--- src/rtl/port_arbiter_pkg.sv ---
// Shared widths, flit type codes and arbiter state encoding for the
// output-port switch allocator.
package port_arbiter_pkg;

    localparam int NINPORT = 5;   // input controllers per router
    localparam int PORTW   = 2;   // port field is PORTW+1 bits
    localparam int TYPEW   = 1;   // flit type field is TYPEW+1 bits

    localparam logic [TYPEW:0] TYPE_HEAD     = 2'd0;
    localparam logic [TYPEW:0] TYPE_DATA     = 2'd1;
    localparam logic [TYPEW:0] TYPE_TAIL     = 2'd2;
    localparam logic [TYPEW:0] TYPE_HEADTAIL = 2'd3;

    typedef enum logic {
        ARB_IDLE = 1'b0,
        ARB_BUSY = 1'b1
    } arb_state_e;

    // Next round-robin start position after input idx, wrapping 4 -> 0.
    function automatic logic [2:0] rr_next(input logic [2:0] idx);
        return (idx >= 3'(NINPORT - 1)) ? 3'd0 : idx + 3'd1;
    endfunction

endpackage

--- src/rtl/port_arbiter_rr_pick.sv ---
// Five-way cyclic priority picker: returns the first set bit of hit,
// searching upward from ptr and wrapping past the last input.
module rr_pick
    import port_arbiter_pkg::*;
(
    input  logic [NINPORT-1:0] hit,
    input  logic [2:0]         ptr,
    output logic [NINPORT-1:0] grant,
    output logic [2:0]         idx,
    output logic               any
);

    // Walk the inputs starting at ptr and take the first hit.
    always_comb begin
        logic [3:0] cand;
        // NOTE: every output gets a default before the loop so no path
        // leaves one unassigned, which would otherwise infer a latch.
        grant = '0;
        idx   = '0;
        any   = 1'b0;
        cand  = '0;
        for (int k = 0; k < NINPORT; k++) begin
            cand = {1'b0, ptr} + 4'(k);
            if (cand >= 4'(NINPORT)) begin
                cand = cand - 4'(NINPORT);
            end
            if (!any && (cand < 4'(NINPORT)) && hit[cand[2:0]]) begin
                grant[cand[2:0]] = 1'b1;
                idx              = cand[2:0];
                any              = 1'b1;
            end
        end
    end

endmodule

--- src/rtl/port_arbiter.sv ---
// Switch allocator for one router output port: packet-granular
// round-robin among the five input controllers, locked head to tail.
module port_arbiter
    import port_arbiter_pkg::*;
#(
    parameter int ROUTERID = 0,
    parameter int PORTID   = 0
) (
    input  logic               clk,
    input  logic               rst_,
    input  logic               req_0,
    input  logic               req_1,
    input  logic               req_2,
    input  logic               req_3,
    input  logic               req_4,
    input  logic [PORTW:0]     port_0,
    input  logic [PORTW:0]     port_1,
    input  logic [PORTW:0]     port_2,
    input  logic [PORTW:0]     port_3,
    input  logic [PORTW:0]     port_4,
    input  logic               ivalid_0,
    input  logic               ivalid_1,
    input  logic               ivalid_2,
    input  logic               ivalid_3,
    input  logic               ivalid_4,
    input  logic [TYPEW:0]     itype_0,
    input  logic [TYPEW:0]     itype_1,
    input  logic [TYPEW:0]     itype_2,
    input  logic [TYPEW:0]     itype_3,
    input  logic [TYPEW:0]     itype_4,
    output logic               grt_0,
    output logic               grt_1,
    output logic               grt_2,
    output logic               grt_3,
    output logic               grt_4,
    output logic [NINPORT-1:0] sel,
    output logic               busy,
    output logic [2:0]         owner
);

    localparam logic [PORTW:0] MY_PORT = PORTID[PORTW:0];

    logic [NINPORT-1:0] req_v;
    logic [NINPORT-1:0] ivalid_v;
    logic [PORTW:0]     port_v  [NINPORT];
    logic [TYPEW:0]     itype_v [NINPORT];
    logic [NINPORT-1:0] hit;
    logic [NINPORT-1:0] pick_grant;
    logic [2:0]         pick_idx;
    logic               pick_any;
    logic [NINPORT-1:0] grt;
    logic               illegal;

    arb_state_e state_q, state_d;
    logic [2:0] owner_q, owner_d;
    logic [2:0] rr_q, rr_d;

    assign req_v    = {req_4, req_3, req_2, req_1, req_0};
    assign ivalid_v = {ivalid_4, ivalid_3, ivalid_2, ivalid_1, ivalid_0};
    assign port_v   = '{port_0, port_1, port_2, port_3, port_4};
    assign itype_v  = '{itype_0, itype_1, itype_2, itype_3, itype_4};

    // Requests aimed at the output port this arbiter owns.
    always_comb begin
        hit = '0;
        for (int i = 0; i < NINPORT; i++) begin
            hit[i] = req_v[i] && (port_v[i] == MY_PORT);
        end
    end

    rr_pick u_pick (
        .hit   (hit),
        .ptr   (rr_q),
        .grant (pick_grant),
        .idx   (pick_idx),
        .any   (pick_any)
    );

    // Grants and next state: pick a new packet while idle, follow the owner while busy.
    always_comb begin
        grt     = '0;
        state_d = state_q;
        owner_d = owner_q;
        rr_d    = rr_q;
        illegal = 1'b0;
        if (rst_) begin
            case (state_q)
                ARB_IDLE: begin
                    if (pick_any) begin
                        grt = pick_grant;
                        if (ivalid_v[pick_idx]) begin
                            case (itype_v[pick_idx])
                                TYPE_HEAD: begin
                                    state_d = ARB_BUSY;
                                    owner_d = pick_idx;
                                end
                                TYPE_HEADTAIL: rr_d = rr_next(pick_idx);
                                default:       illegal = 1'b1;
                            endcase
                        end
                    end
                end
                ARB_BUSY: begin
                    if (hit[owner_q]) begin
                        grt[owner_q] = 1'b1;
                        if (ivalid_v[owner_q]) begin
                            case (itype_v[owner_q])
                                TYPE_TAIL: begin
                                    state_d = ARB_IDLE;
                                    owner_d = '0;
                                    rr_d    = rr_next(owner_q);
                                end
                                TYPE_DATA: ;
                                default:   illegal = 1'b1;
                            endcase
                        end
                    end
                end
                default: state_d = ARB_IDLE;
            endcase
        end
    end

    // State, owner and round-robin pointer; reset drops any lock at once.
    always_ff @(posedge clk) begin
        // NOTE: non-blocking assignments so each register samples pre-edge values.
        if (!rst_) begin
            state_q <= ARB_IDLE;
            owner_q <= '0;
            rr_q    <= '0;
        end else begin
            state_q <= state_d;
            owner_q <= owner_d;
            rr_q    <= rr_d;
        end
    end

    // Flag granted flits whose type does not fit the current state; they change nothing.
    always_ff @(posedge clk) begin
        if (rst_) begin
            assert (!illegal)
                else $error("port_arbiter R%0d P%0d: illegal flit type for arbiter state",
                            ROUTERID, PORTID);
        end
    end

    assign {grt_4, grt_3, grt_2, grt_1, grt_0} = grt;
    assign sel   = grt;
    assign busy  = (state_q == ARB_BUSY);
    assign owner = owner_q;

endmodule

--- config.mk ---
export PLATFORM = asap7
export DESIGN_NAME = port_arbiter
export DESIGN_NICKNAME = d
export VERILOG_FILES = /design/src/rtl/port_arbiter_pkg.sv /design/src/rtl/port_arbiter_rr_pick.sv /design/src/rtl/port_arbiter.sv
export SDC_FILE = /design/constraint.sdc
export NUM_CORES = 1
export LEC_CHECK = 0
export ABC_AREA = 1
export BUFFER_PORTS_ARGS = -buffer_cell BUFx4_ASAP7_75t_R
export CORE_AREA = 1 1 8.5 8.7
export CORNER = BC
export CTS_CLUSTER_DIAMETER = 20
export DETAILED_ROUTE_END_ITERATION = 8
export DIE_AREA = 0 0 9.5 9.7
export PLACE_DENSITY = 0.95
export SKIP_LAST_GASP = 1
export SLEW_MARGIN = 20
export SYNTH_ARGS = -nofsm -noshare
export SYNTH_HDL_FRONTEND = slang
export SYNTH_SLANG_ARGS = --single-unit
export TNS_END_PERCENT = 1
--- constraint.sdc ---
# times in ps, capacitances in fF
create_clock -name clk -period 790 [get_ports clk]
set_input_delay 118.5 -clock clk [delete_from_list [all_inputs] [get_ports clk]]
set_output_delay 118.5 -clock clk [all_outputs]
set_load 1 [all_outputs]
### Word level (Yosys, flattened, before mapping)

Cells that the tools add are included.

* register bits: 7
* input bits: 37
* output and inout port bits: 14
* logic and storage cells: 170

* add/sub/neg operators: 11
* $lt $le $gt $ge: 27
* equal/unequal tests: 9
* muxes and demuxes: 81
* bitwise logic cells: 7
* reduce and logical (&&, ||, !) cells: 32

Operator list (number)
* $mux 3: 19
* $mux 5: 8
* $lt 3x4->1 const B: 7
* $mux 1: 25
* $bmux 1 s3: 8
* $logic_and 1x1->1: 20
* $lt 4x3->1 const B: 5
* $mux 4: 5
* $or 5x5->5: 4
* $demux 1 s3: 6
* $ge 3x1->1 const B: 6
* $ge 4x3->1 const B: 4
* $sub 4x3->4 const B: 4
* $logic_not 3->1: 5
* $bmux 2 s3: 2
* $pmux 3 s2: 2
* $reduce_and 6->1: 2
* $ne 2x1->1 const B: 5
* $pmux 5 s2: 1
* $ge 3x3->1 const B: 3
* $add 3x2->4 const B: 2
* $ge 4x4->1 const B: 2
* $mux 2: 4
* $not 3->4: 2
* 10 further kinds: 16

### Longest topological paths before layout

Gate-level depths: netlist (run 1).

* depth after elaboration: 31
* depth in mapped cells: 23
* mapped depth without buffers: 22

### Hierarchy

A second synthesis (run 1) with hierarchy kept.

* cell total of the unflattened synthesis: 362
* area, all modules: 36.946 µm²

Modules (own cells, without submodules)
* port_arbiter: times used 1, cells each 210, area each 20.864 µm², sequential area each 2.041 µm²
* rr_pick: times used 1, cells each 152, area each 16.082 µm², sequential area each 0.000 µm²

### Least setup slack after synthesis (run 1)

No wires, ideal clock.

* kind: input port to output port
* from: in port_3[0]
* to: out sel[2]
* arrival: 366.9 ps
* data required time: 671.5 ps
* path slack: 304.6 ps
* stages: 16
* path buffers: 1
* cell sequence: OR2x2 NOR2x1 INVx1 AND2x2 OAI21x1 AOI21x1 INVx3 NOR2x2 NAND3x2 NOR2x1 INVx1 NAND2x1 AND3x1 AO21x1 AND2x2 BUFx2

* cells in the longest elaborated chain, start to end: 25
* elaborated cells between the ends (all ways): 45
* those cells by class: mux: 26; bitwise: 4; reduce/logical: 15

Ends and longest elaborated chain
* from (decl): RTL line port_arbiter.sv:19 `input logic [PORTW:0] port_3,`
* $logic_not 3->1 *: RTL line port_arbiter.sv:67 `hit[i] = req_v[i] && (port_v[i] == MY_PORT);`
* $logic_and 1x1->1 *: RTL line port_arbiter.sv:67
* $bmux 1 s3: RTL line port_arbiter_rr_pick.sv:27 `if (!any && (cand < 4'(NINPORT)) && hit[cand[2:0]]) begin`
* $mux 1 (not written as such): RTL line port_arbiter_rr_pick.sv:27
* $logic_and 1x1->1: RTL line port_arbiter_rr_pick.sv:27
* $mux 1: RTL line port_arbiter_rr_pick.sv:27
* $logic_not 1->1: RTL line port_arbiter_rr_pick.sv:27
* $logic_and 1x1->1 (2 in series): RTL line port_arbiter_rr_pick.sv:27
* [6 not listed]
* $logic_and 1x1->1 (2 in series): RTL line port_arbiter_rr_pick.sv:27
* $mux 1: RTL line port_arbiter_rr_pick.sv:27
* $logic_not 1->1: RTL line port_arbiter_rr_pick.sv:27
* $logic_and 1x1->1 (2 in series): RTL line port_arbiter_rr_pick.sv:27
* $mux 5 or $mux 1 (tied branches): RTL line port_arbiter_rr_pick.sv:27
* $mux 5: RTL line port_arbiter.sv:89 `if (pick_any) begin`
* $pmux 5 s2 *: RTL line port_arbiter.sv:87 `case (state_q)`
* $mux 5 *: RTL line port_arbiter.sv:86 `if (rst_) begin`
* to (decl): RTL line port_arbiter.sv:36 `output logic [NINPORT-1:0] sel,`

Mark *: on every way between the ends. The rest lies on a longest branch, timed or not. The select of a mux whose other input is x is not followed.

### Worst setup path in the final report (run 1)

* from: in port_3[0]
* to: out grt_1

* cells in the longest elaborated chain, start to end: 25
* elaborated cells between the ends (all ways): 45
* those cells by class: mux: 26; bitwise: 4; reduce/logical: 15

Ends and longest elaborated chain
* $logic_not 3->1 *: RTL line port_arbiter.sv:67
* $logic_and 1x1->1 *: RTL line port_arbiter.sv:67
* $bmux 1 s3: RTL line port_arbiter_rr_pick.sv:27
* $mux 1 (not written as such): RTL line port_arbiter_rr_pick.sv:27
* $logic_and 1x1->1: RTL line port_arbiter_rr_pick.sv:27
* $mux 1: RTL line port_arbiter_rr_pick.sv:27
* $logic_not 1->1: RTL line port_arbiter_rr_pick.sv:27
* $logic_and 1x1->1 (2 in series): RTL line port_arbiter_rr_pick.sv:27
* [6 not listed]
* $logic_and 1x1->1 (2 in series): RTL line port_arbiter_rr_pick.sv:27
* $mux 1: RTL line port_arbiter_rr_pick.sv:27
* $logic_not 1->1: RTL line port_arbiter_rr_pick.sv:27
* $logic_and 1x1->1 (2 in series): RTL line port_arbiter_rr_pick.sv:27
* $mux 5 or $mux 1 (tied branches): RTL line port_arbiter_rr_pick.sv:27
* $mux 5: RTL line port_arbiter.sv:89
* $pmux 5 s2 *: RTL line port_arbiter.sv:87
* $mux 5 *: RTL line port_arbiter.sv:86
* to (decl): RTL line port_arbiter.sv:32 `output logic grt_1,`

Marked as above.

==> reports/results.env, run 1 <==
AVGSYNTHCELLAREA_UM2=0.101
CRITICALPATHCATEGORY='input pin to output pin'
GRT_FIRST_PASS_WIRELENGTH_UM=1200
FP.DIEAREA_UM2=92.2
MAX_SLEW.WORST_PIN.SLEW_PS=88.5
GLOBALROUTETOTALUTIL_PCT=9.67
INSERTION_DELAY_PS=27
SLEW_VIOLATIONS=0
CTS.CLK_SLEW.WORST_PATHS_PS=11
WORSTSETUPENDPOINTTYPE='output pin'
FINCLKSKEW_PS=1.21
SYNTHESIZED_AREA_UM2=33.3
FINAL_MIN_PERIOD_OVER_CLOCK_PERIOD_PCT=66.8
DETAIL-ROUTE-ANTENNA-NETS=0
HOLD_VIOL_FINAL=0
CTS.REPAIR_TIMING.SETUP_BUFFER_COUNT=0
OVERFLOW=0
NUMPORTBUFFERS=50
LAYOUT_MIN_CYCLE_TIME_PS=528
TIMING.RR.END='owner[2]'
HTREE_LEVELS=1
TIMING.MAX_CAP.VIOLATIONS=0
TIMING.HOLD.WS_PS=58.8
YS_SEQ_AREA_SHARE_PCT=6.13
PLACED_CELLS_INCL_TAPS=425
CORE-AREA_UM2=56.3
DP_HPWL_UM=639
TRITONCTS.NUM_BUFFERS=3
FMAXACHIEVABLE_MHz=1900
CRITICAL_PATH.MAX_FANOUT=6
CHIPWIDTH_UM=9.50
MULTI_INPUT_COMB_AREA_UM2=27.4
HOLDPATHEND='owner[1]'
DRIVE_ABOVE_1_SHARE_PCT=31.6
CTS_SINKS=7
FINAL.SETUP.TNS_PS=0
SEQCELLAREA_UM2=2.04
CLOCK-ROOT-BUFFER='BUFx2_ASAP7_75t_R'
CRIT-REG2REG-LAUNCH='rr_q[2]'
YS_DOMINANT_REG_CELL='DFFHQNx1_ASAP7_75t_R'
CTS_MAX_PATH_BUFFERS=2
AREAGROWTHSYNTHTOFINISH_PCT=18.3
DIE_HEIGHT_UM=9.70
HP-CLASS='register to register'
VIA_COUNT_OF_THE_FIRST_GLOBAL_ROUTING_PASS=2804
CTS_TREE='done'
YS_WARN_COUNT=1
RSZ_0062_RAISED_AFTER_GLOBAL_ROUTING='false'
WHS_PATH_DEPTH=3
CORE.ROWCOUNT=28
POST_CTS.RESIZED_INSTANCES=0
YOSYS.CELL_TYPES.COUNT=32
YS_SEQ_ELEMENTS=7
DRTPASS1ITERATIONS=3
CP-START-KIND='input pin'
TOP_LEVEL_PORTS=51
NUM_ANTENNA_CELLS=0
MOSTFREQUENTLAYOUTCELLS='BUFx4_ASAP7_75t_R, INVx1_ASAP7_75t_R, NOR2x1_ASAP7_75t_R'
SYN_NETS=366
FINISH.CELL_COUNT_WITHOUT_FILLERS=429
CTSHOLDBUFFERS=0
DRT_DRC=0
HOLD_PATH_STARTPOINT='owner[1]'
CP_DATA_ARRIVAL_TIME_PS=409
ROUTE.DETAILED.VIAS_PER_INST=6.62
LARGEST_NET_DEGREE_AT_THE_START_OF_GLOBAL_ROUTING=12
FINALSETUPVIOLCOUNT=0
WIRELENGTH_UM=707
GP_ROUTABILITY_CONGESTION=0.561
POST_DETAILED_ROUTE_WIRELENGTH_PER_CELL_UM=1.65
POSTSYNTHCELLCOUNT=329
REQUIRED_PS=672
NUMBER_OF_CELLS_ON_THE_WORST_REG_TO_REG_PATH=19
PROPORTION_OF_REGISTER_BITS_WITH_ASYNCHRONOUS_SET_OR_RESET_AFTER_SYNTHESIS_PCT=0
REL_SLEW_SLACK_PCT=72.4
LAYOUT.CELLS.MOST_COMMON='BUFx4_ASAP7_75t_R'
REGTOREGSETUPSLACK_PS=379
OUTCOME='complete, no violations'
FLOORPLAN.INITIALDENSITY_PCT=59.1
ROUTED-VIA-COUNT=2842
DRT_FIRST_ITER_VIOLATIONS=87
FILLERS=291
NUM-NETS-FINAL=411
## sequential cells by signal, indices dropped and copies added (netlist names)
signal  cells
owner       3
busy        1
rr_q        3
## layer usage
layer | wire length, µm | up-vias | global-route usage, % | share of wire (%)
M7 | 0 | - | 0 | 0
M6 | 0 | 0 | 0 | 0
M5 | 46 | 0 | 3.77 | 6.5
M4 | 80 | 46 | 1.31 | 11
M3 | 348 | 205 | 19.6 | 49
M2 | 230 | 1440 | 21.9 | 33
M1 | - | 1151 | - | -
## per-stage QoR
stage          area [µm²]  utilization [%]  setup WS, ps
6_report             39.4             69.8           262
2_1_floorplan        33.3                -           305
3_3_place_gp         39.1             69.3           271
4_1_cts              39.4             69.8           265
5_1_grt              39.4             69.8           253
3_5_place_dp         39.1             69.3           265
## area by class of cell
| class | count | area share [%] |
|---|---|---|
| Clock buffer | 4 | 0.741 |
| Tap cell | 56 | 4.15 |
| Timing Repair Buffer | 50 | 13.0 |
| Sequential cell | 7 | 5.19 |
| Multi-Input combinational cell | 252 | 69.7 |
| Inverter | 60 | 7.26 |
## Yosys cell counts, drive strengths merged (2+ instances only)
cell / count / share of area (%)
AND2: 16 / 4.2
AND3: 9 / 2.4
AO21: 13 / 3.4
AO22: 4 / 1.6
AO221: 2 / 0.88
AO32: 3 / 1.1
AOI21: 25 / 8.8
BUF: 10 / 2.8
DFFHQN: 7 / 6.1
INV: 60 / 8.6
NAND2: 48 / 14
NAND3: 14 / 7.1
NOR2: 58 / 17
NOR3: 4 / 1.9
OA21: 10 / 3.1
OA211: 2 / 0.70
OAI21: 33 / 12
OR4: 2 / 0.61
XOR2: 3 / 1.4
## cell families after synthesis
logic type                count (synthesis)  synth area share (%)
and+or+nand+nor                         153                  48.1
AOI/OAI and AO/OA                        95                  32.4
buffers and inverters                    70                  11.4
xor gates and xnor gates                  4                  1.93
DFF                                       7                  6.13
## worst max-delay path: stages
cell                 delay, ps
BUFx4_ASAP7_75t_R           16
OR2x2_ASAP7_75t_R           17
NOR2x1_ASAP7_75t_R          21
INVx1_ASAP7_75t_R           17
AND2x2_ASAP7_75t_R          20
OAI21x1_ASAP7_75t_R         10
AOI21x1_ASAP7_75t_R         21
INVx3_ASAP7_75t_R           15
NOR2x2_ASAP7_75t_R          19
NAND3x2_ASAP7_75t_R         21
NOR2x2_ASAP7_75t_R          17
NOR2x2_ASAP7_75t_R          19
NOR2x1_ASAP7_75t_R          16
AND2x2_ASAP7_75t_R          21
OA21x2_ASAP7_75t_R          18
BUFx4_ASAP7_75t_R           18
## worst max-delay path by stage
stage,endpoint,depth (start not counted),startpoint,slack [ps]
final,grt_1,16,port_3[0],262
after global routing,grt_1,16,port_3[0],253
after CTS,grt_1,16,port_3[0],265
after detailed placement,grt_1,16,port_3[0],265
after global placement,grt_1,16,port_3[0],271
after floorplan,sel[2],16,port_3[0],305
Power of run 1 is left out: the tool's default activity adds up to more than one toggle a clock period on the data nets, which glitch-free logic cannot reach.
==> inputs of run 2 (changes only) <==
ABC_AREA = 0   (was 1)
CORE_AREA = 1 1 9 9.2   (was 1 1 8.5 8.7)
DIE_AREA = 0 0 10 10.2   (was 0 0 9.5 9.7)
PLACE_DENSITY = 0.88   (was 0.95)
clock period = 440 ps   (was 790 ps; I/O delays follow)
==> run 2 against run 1 <==
Compared with the run above:
- flip-flop and latch count stayed put
- critical path type unchanged
- clock skew hardly changed
- die area increased by 11%
- register-to-register slack got worse by 340 ps
- setup slack worse by 260 ps
- final area fell by 5.1%
- via count rose by 12%
==> reports/results.env, run 2 <==
OUTCOME='complete, no violations'
CTS_SINKS=7
TIMING.MAX_CAP.VIOLATIONS=0
DP_HPWL_UM=652
OVERFLOW=0
FRACTION_OF_SYNTHESIZED_CELL_AREA_TAKEN_BY_THE_TOP_AREA_CELL_TYPE_PCT=8.41
YS_WARN_COUNT=1
WIRELENGTH_UM=812
NUMPORTBUFFERS=50
DETAIL-ROUTE-ANTENNA-NETS=0
LARGEST_NET_DEGREE_AT_THE_START_OF_GLOBAL_ROUTING=18
LAYOUT_MIN_CYCLE_TIME_PS=434
RSZ_0062_RAISED_AFTER_GLOBAL_ROUTING='false'
DIE_HEIGHT_UM=10.2
CP_NUM_BUF_INV=3
GRT_FIRST_PASS_WIRELENGTH_UM=1290
CP-START-KIND='input pin'
FMAXACHIEVABLE_MHz=2310
MOSTFREQUENTLAYOUTCELLS='BUFx4_ASAP7_75t_R, AND2x2_ASAP7_75t_R, INVx1_ASAP7_75t_R, AO21x1_ASAP7_75t_R, AND3x1_ASAP7_75t_R'
POSTSYNTHCELLCOUNT=289
MAX_SLEW.WORST_PIN.SLEW_PS=83.7
DRTPASS1ITERATIONS=4
GLOBALROUTETOTALUTIL_PCT=9.63
CP_CELL_SEQUENCE='BUFx4 > INVx1 > OR4x2 > AO221x2 > AO221x2 > AND4x2 > AO32x1 > OR4x2 > AND2x2 > AO32x1 > AND2x2 > BUFx4'
FINAL_MIN_PERIOD_OVER_CLOCK_PERIOD_PCT=98.5
TOP_LEVEL_PORTS=51
POST_DETAILED_ROUTE_WIRELENGTH_PER_CELL_UM=2.07
MOST_FREQUENT_CELL_AFTER_SYNTHESIS='AND2x2_ASAP7_75t_R'
DRT_FIRST_ITER_VIOLATIONS=55
SYNTH_COMPOUND_GATE_AREA_SHARE_PCT=41.8
CHIPWIDTH_UM=10
YS_TOP_CELLS_BY_COUNT='AND2x2_ASAP7_75t_R, INVx1_ASAP7_75t_R, AO21x1_ASAP7_75t_R, AND3x1_ASAP7_75t_R'
CTS.CLK_SLEW.WORST_PATHS_PS=11
YS_SEQ_AREA_SHARE_PCT=6.54
PATH_DELAY_FAMILY='simple AND/OR/NAND/NOR gates'
CP_DATA_ARRIVAL_TIME_PS=368
TRITONCTS.NUM_BUFFERS=3
CTS_TREE='done'
CRITICALPATHCATEGORY='input pin to output pin'
INSERTION_DELAY_PS=28
NUM_ANTENNA_CELLS=0
CPMAXSTAGEDELAYCELL='OR4x2_ASAP7_75t_R'
FINAL.SETUP.TNS_PS=0
SYNTH_COMB_AREA_LEADER='compound AO/OA/AOI/OAI gates'
CRITICAL_PATH.MAX_FANOUT=13
HP-CLASS='input pin to register'
SYN_NETS=326
HTREE_LEVELS=1
FLOORPLAN.INITIALDENSITY_PCT=48.5
AVGSYNTHCELLAREA_UM2=0.108
FIN_AREA_UM2=37.3
ROUTE.DETAILED.VIAS_PER_INST=8.16
SYNTH-ADDER-AREA-SHARE_PCT=0
DRIVE_ABOVE_1_SHARE_PCT=48.2
CTSHOLDBUFFERS=0
YS_TOP_CELLS_BY_AREA='OA31x2_ASAP7_75t_R, AND2x2_ASAP7_75t_R, AO21x1_ASAP7_75t_R'
FP.DIEAREA_UM2=102
YOSYS.CELL_TYPES.COUNT=42
POST_SYNTH_AND_OR_NAND_NOR_AREA_FRACTION_PCT=40.6
YS_SEQ_ELEMENTS=7
CTS_MAX_PATH_BUFFERS=2
YS_DOMINANT_REG_CELL='DFFHQNx1_ASAP7_75t_R'
PROPORTION_OF_REGISTER_BITS_WITH_ASYNCHRONOUS_SET_OR_RESET_AFTER_SYNTHESIS_PCT=0
NUM-NETS-FINAL=370
GP_ROUTABILITY_CONGESTION=0.592
POST_SYNTH_XOR_AREA_FRACTION_PCT=1.03
LAYOUT.CELLS.MOST_COMMON='BUFx4_ASAP7_75t_R'
CORE.ROWCOUNT=30
FINCLKSKEW_PS=1.20
CLOCK-ROOT-BUFFER='BUFx2_ASAP7_75t_R'
SLEW_VIOLATIONS=0
DETAILED_PLACE.AREA_UM2=36.7
SYNTHESIZED_AREA_UM2=31.2
VIA_COUNT_OF_THE_FIRST_GLOBAL_ROUTING_PASS=2913
REL_SLEW_SLACK_PCT=73.9
AREAGROWTHSYNTHTOFINISH_PCT=19.6
CORE-AREA_UM2=64.3
SLOWEST_DELAY_PS=40
ROUTED-VIA-COUNT=3197
HOLD_VIOL_FINAL=0
WORSTSETUPENDPOINTTYPE='output pin'
FINALSETUPVIOLCOUNT=0
DRT_DRC=0
YOSYS.AREA.TOP_TYPE='OA31x2_ASAP7_75t_R'
REQUIRED_PS=374
[run 2: cell count changes after synthesis, moves of 10 or more]
cell / previous run / this run
AND2x2_ASAP7_75t_R: 16 / 29
AND3x1_ASAP7_75t_R: 9 / 19
AND5x1_ASAP7_75t_R: 1 / 11
AO21x1_ASAP7_75t_R: 13 / 25
AOI21x1_ASAP7_75t_R: 25 / 3
INVx1_ASAP7_75t_R: 49 / 26
NAND2x1_ASAP7_75t_R: 41 / 15
NAND3x1_ASAP7_75t_R: 13 / 1
NOR2x1_ASAP7_75t_R: 46 / 12
NOR2x2_ASAP7_75t_R: 12 / 1
OA31x2_ASAP7_75t_R: 0 / 12
OAI21x1_ASAP7_75t_R: 33 / 3
[run 2: final timing paths]
path,from,end,cells past startpoint,slack [ps]
setup / recovery,req_2,sel[3],12,6
hold / removal,rst_,owner[0],2,72
setup reg to reg,rr_q[0],owner[2],12,40
hold reg to reg,owner[2],owner[2],3,78
[run 2: logic make-up (layout without fill, tap and decap cells)]
logic type	count (synthesis)	count (layout)
flops	7	7
simple gates	130	130
compound gates	102	102
xor+xnor	2	2
buf+inv	48	91
[run 2: repair_timing]
item | CTS | global route
pin swaps | 0 | 1
setup buffers | 0 | 3
setup endpoints to repair | 4 | 6
gates resized for setup | 2 | 1
[run 2: routing by layer]
metal	wire, µm	share of wire, %	GRT usage, %
M7	0	0	0
M6	0	0	0
M5	39	4.8	2.66
M4	117	14	1.72
M3	414	51	21.2
M2	240	30	20.5
[run 2: per-stage QoR]
step / hold WS [ps] / setup WS (ps) / util [%] / cells
detailed placement: 76.9 / 8.52 / 57.1 / 385
finish: 72.1 / 6.39 / 58.1 / 392
floorplan: 70.7 / 41.2 / - / 289
global route: 71.0 / 0.0903 / 58.1 / 392
CTS: 70.6 / 4.17 / 57.6 / 389
global placement: 76.2 / 11.2 / 57.1 / 385
[run 2: cell type report]
type | count | area (µm²)
multi-input cells | 234 | 26.1
clock buffers | 4 | 0.292
inverters | 28 | 1.28
repair buffers | 59 | 5.89
well taps | 60 | 1.75
flip-flops and latches | 7 | 2.07
fillers | 333 | 27.0
[run 2: worst register-to-register path, stage by stage (launching register included)]
cell	delay, ps
DFFHQNx2_ASAP7_75t_R	52
BUFx3_ASAP7_75t_R	28
AND2x2_ASAP7_75t_R	23
AO221x2_ASAP7_75t_R	31
AO221x2_ASAP7_75t_R	34
AND4x2_ASAP7_75t_R	28
BUFx3_ASAP7_75t_R	20
AND3x1_ASAP7_75t_R	12
OR4x1_ASAP7_75t_R	45
AO21x1_ASAP7_75t_R	27
AOI221x1_ASAP7_75t_R	37
OA31x2_ASAP7_75t_R	38
OA31x2_ASAP7_75t_R	19
Power of run 2 is left out for the same reason.
==> inputs of run 3 (changes only) <==
CORE_AREA = 1 1 8.8 9   (was 1 1 9 9.2)
DIE_AREA = 0 0 9.8 10   (was 0 0 10 10.2)
PLACE_DENSITY = 0.89   (was 0.88)
SYNTH_HIERARCHICAL = 1   (was not set)
SYNTH_MINIMUM_KEEP_SIZE = 0   (was not set)
==> run 3 against run 2 <==
Compared with the run above:
- flip-flop and latch count stayed put
- sequential share of layout area about the same
- global-route usage about the same
- final area fell by 1.1%
- synthesized cell count down 1.4%
- via count down 4.4%
- critical path type unchanged
==> reports/results.env, run 3 <==
OUTCOME='complete, no violations'
CLOCK-ROOT-BUFFER='BUFx2_ASAP7_75t_R'
CP-START-KIND='input pin'
TOP_LEVEL_PORTS=51
LARGEST_NET_DEGREE_AT_THE_START_OF_GLOBAL_ROUTING=23
MOSTFREQUENTLAYOUTCELLS='BUFx4_ASAP7_75t_R, AND2x2_ASAP7_75t_R, INVx1_ASAP7_75t_R'
FP.DIEAREA_UM2=98.0
POST_DETAILED_ROUTE_WIRELENGTH_PER_CELL_UM=1.93
FINALSETUPVIOLCOUNT=0
MAX_SLEW.WORST_PIN.SLEW_PS=88.1
YOSYS.CELL_TYPES.COUNT=46
FRACTION_OF_SYNTHESIZED_CELL_AREA_TAKEN_BY_THE_TOP_AREA_CELL_TYPE_PCT=11.1
SETUP_WS_PS=14.4
LAYOUT.CELLS.MOST_COMMON='BUFx4_ASAP7_75t_R'
WIRELENGTH_M2_UM=272
SLEW_VIOLATIONS=0
FLOORPLAN.INITIALDENSITY_PCT=49.4
ROUTED_LENGTH_ON_M3_UM=368
GLOBALROUTEM4UTIL_PCT=1.77
INSERTION_DELAY_PS=27
GRT_UTIL_M2_PCT=22.5
POSTSYNTHCELLCOUNT=285
CP_DATA_ARRIVAL_TIME_PS=360
LAYOUT.CORE_UTILIZATION_PCT=61.1
DRT_DRC=0
WORSTSETUPENDPOINTTYPE='output pin'
DRT_FIRST_ITER_VIOLATIONS=52
GLOBALROUTETOTALUTIL_PCT=9.60
CRITICAL_PATH.MAX_FANOUT=5
HP-CLASS='input pin to register'
CTS_TREE='done'
CTS_MAX_PATH_BUFFERS=2
VIA_COUNT_OF_THE_FIRST_GLOBAL_ROUTING_PASS=2764
CTS.CLK_SLEW.WORST_PATHS_PS=11
SYNTHESIZED_AREA_UM2=29.8
LAYOUT_MIN_CYCLE_TIME_PS=426
CTS.REPAIR_TIMING.SETUP_BUFFER_COUNT=0
REQUIRED_PS=374
YOSYS.AREA.TOP_TYPE='AND2x2_ASAP7_75t_R'
TRITONCTS.NUM_BUFFERS=3
NUM-NETS-FINAL=379
POST_CTS.RESIZED_INSTANCES=0
YS_WARN_COUNT=33
WL_M4_UM=104
MOST_FREQUENT_CELL_AFTER_SYNTHESIS='AND2x2_ASAP7_75t_R'
CTS_SINKS=7
PROPORTION_OF_REGISTER_BITS_WITH_ASYNCHRONOUS_SET_OR_RESET_AFTER_SYNTHESIS_PCT=0
YS_SEQ_ELEMENTS=7
REL_SLEW_SLACK_PCT=72.5
CORE-AREA_UM2=60.5
TIMING.MAX_CAP.VIOLATIONS=0
DETAIL-ROUTE-ANTENNA-NETS=0
NUM_ANTENNA_CELLS=0
YS_TOP_CELLS_BY_AREA='AND2x2_ASAP7_75t_R, AO32x1_ASAP7_75t_R, DFFHQNx1_ASAP7_75t_R'
YS_SEQ_AREA_SHARE_PCT=6.84
CRITICALPATHCATEGORY='input pin to output pin'
CORE.ROWCOUNT=29
HOLD_VIOL_FINAL=0
DRTPASS1ITERATIONS=4
ROUTE.DETAILED.VIAS_PER_INST=7.66
AVGSYNTHCELLAREA_UM2=0.105
GRT.BUSIEST_LAYER='M2'
PLACEMENT.SETUP.WORST_SLACK_PS=-6.37
DP_HPWL_UM=630
DIE_HEIGHT_UM=10
SYN_NETS=322
WIRELENGTH_UM=770
FMAXACHIEVABLE_MHz=2350
CTSHOLDBUFFERS=0
FINAL_MIN_PERIOD_OVER_CLOCK_PERIOD_PCT=96.7
M3_USAGE_PCT=19.8
RSZ_0062_RAISED_AFTER_GLOBAL_ROUTING='false'
PLACED_CELLS_INCL_TAPS=395
GRT_FIRST_PASS_WIRELENGTH_UM=1260
ROUTED-VIA-COUNT=3056
DRIVE_ABOVE_1_SHARE_PCT=51.6
OVERFLOW=0
FILLERS=300
FINCLKSKEW_PS=1.16
FINISH.CELL_COUNT_WITHOUT_FILLERS=399
HTREE_LEVELS=1
TIMING.HOLD.WS_PS=63.3
AREAGROWTHSYNTHTOFINISH_PCT=23.7
NUMPORTBUFFERS=50
YS_TOP_CELLS_BY_COUNT='AND2x2_ASAP7_75t_R, INVx1_ASAP7_75t_R, AO32x1_ASAP7_75t_R, AO21x1_ASAP7_75t_R, AND3x1_ASAP7_75t_R'
CHIPWIDTH_UM=9.80
GP_ROUTABILITY_CONGESTION=0.647
YS_DOMINANT_REG_CELL='DFFHQNx1_ASAP7_75t_R'
## run 3: cell count changes after synthesis, moves of 5 or more
cell / delta
AO32x1_ASAP7_75t_R: +9
AND5x1_ASAP7_75t_R: -10
AND2x2_ASAP7_75t_R: +9
AO21x1_ASAP7_75t_R: -6
OA21x2_ASAP7_75t_R: -5
OA31x2_ASAP7_75t_R: -11
OR4x1_ASAP7_75t_R: +5
## run 3: routing by layer
layer	part of all wire, %	vias up
M1	-	1170
M7	0	-
M3	48	275
M6	0	0
M2	35	1575
M4	14	36
M5	3.2	0
## run 3: metrics by stage
step,area (µm²),TNS [ps]
after floorplan,29.9,0
after global placement,36.6,-6.16
after detailed placement,36.6,-24.8
after CTS,36.9,0
after global routing,36.9,0
final,36.9,0
## run 3: final timing paths
kind,start,endpoint,slack [ps],cells past startpoint
min reg2reg,owner[1],owner[1],78,2
max reg2reg,rr_q[2],owner[1],29,15
min,rst_,busy,63,3
max,port_1[0],grt_3,14,15
## run 3: cell type report
cell class / instances / area [µm²] / share of cell area, %
Multi-Input combinational cell: 218 / 23.3 / 63.2
Timing Repair Buffer: 78 / 7.79 / 21.1
Sequential cell: 7 / 2.04 / 5.53
Inverter: 34 / 1.76 / 4.78
Tap cell: 58 / 1.69 / 4.58
Clock buffer: 4 / 0.292 / 0.790
## run 3: kinds of logic (layout without fill, tap and decap cells)
family | after synthesis | in the layout | synth area share, %
flops | 7 | 7 | 6.84
xor+xnor | 4 | 4 | 2.15
compound gates | 91 | 91 | 36.7
simple gates | 123 | 123 | 39.3
buf+inv | 60 | 116 | 14.9
## run 3: critical path: stages
cell                 delay, ps
BUFx4_ASAP7_75t_R           16
OR2x2_ASAP7_75t_R           17
OR3x1_ASAP7_75t_R           20
INVx1_ASAP7_75t_R           15
INVx1_ASAP7_75t_R           11
OA211x2_ASAP7_75t_R         24
OR5x1_ASAP7_75t_R           37
AOI22x1_ASAP7_75t_R         17
AND4x2_ASAP7_75t_R          29
BUFx3_ASAP7_75t_R           15
AO211x2_ASAP7_75t_R         20
OA31x2_ASAP7_75t_R          20
AO32x1_ASAP7_75t_R          17
AND2x2_ASAP7_75t_R          16
BUFx4_ASAP7_75t_R           17
Power of run 3 is left out for the same reason.
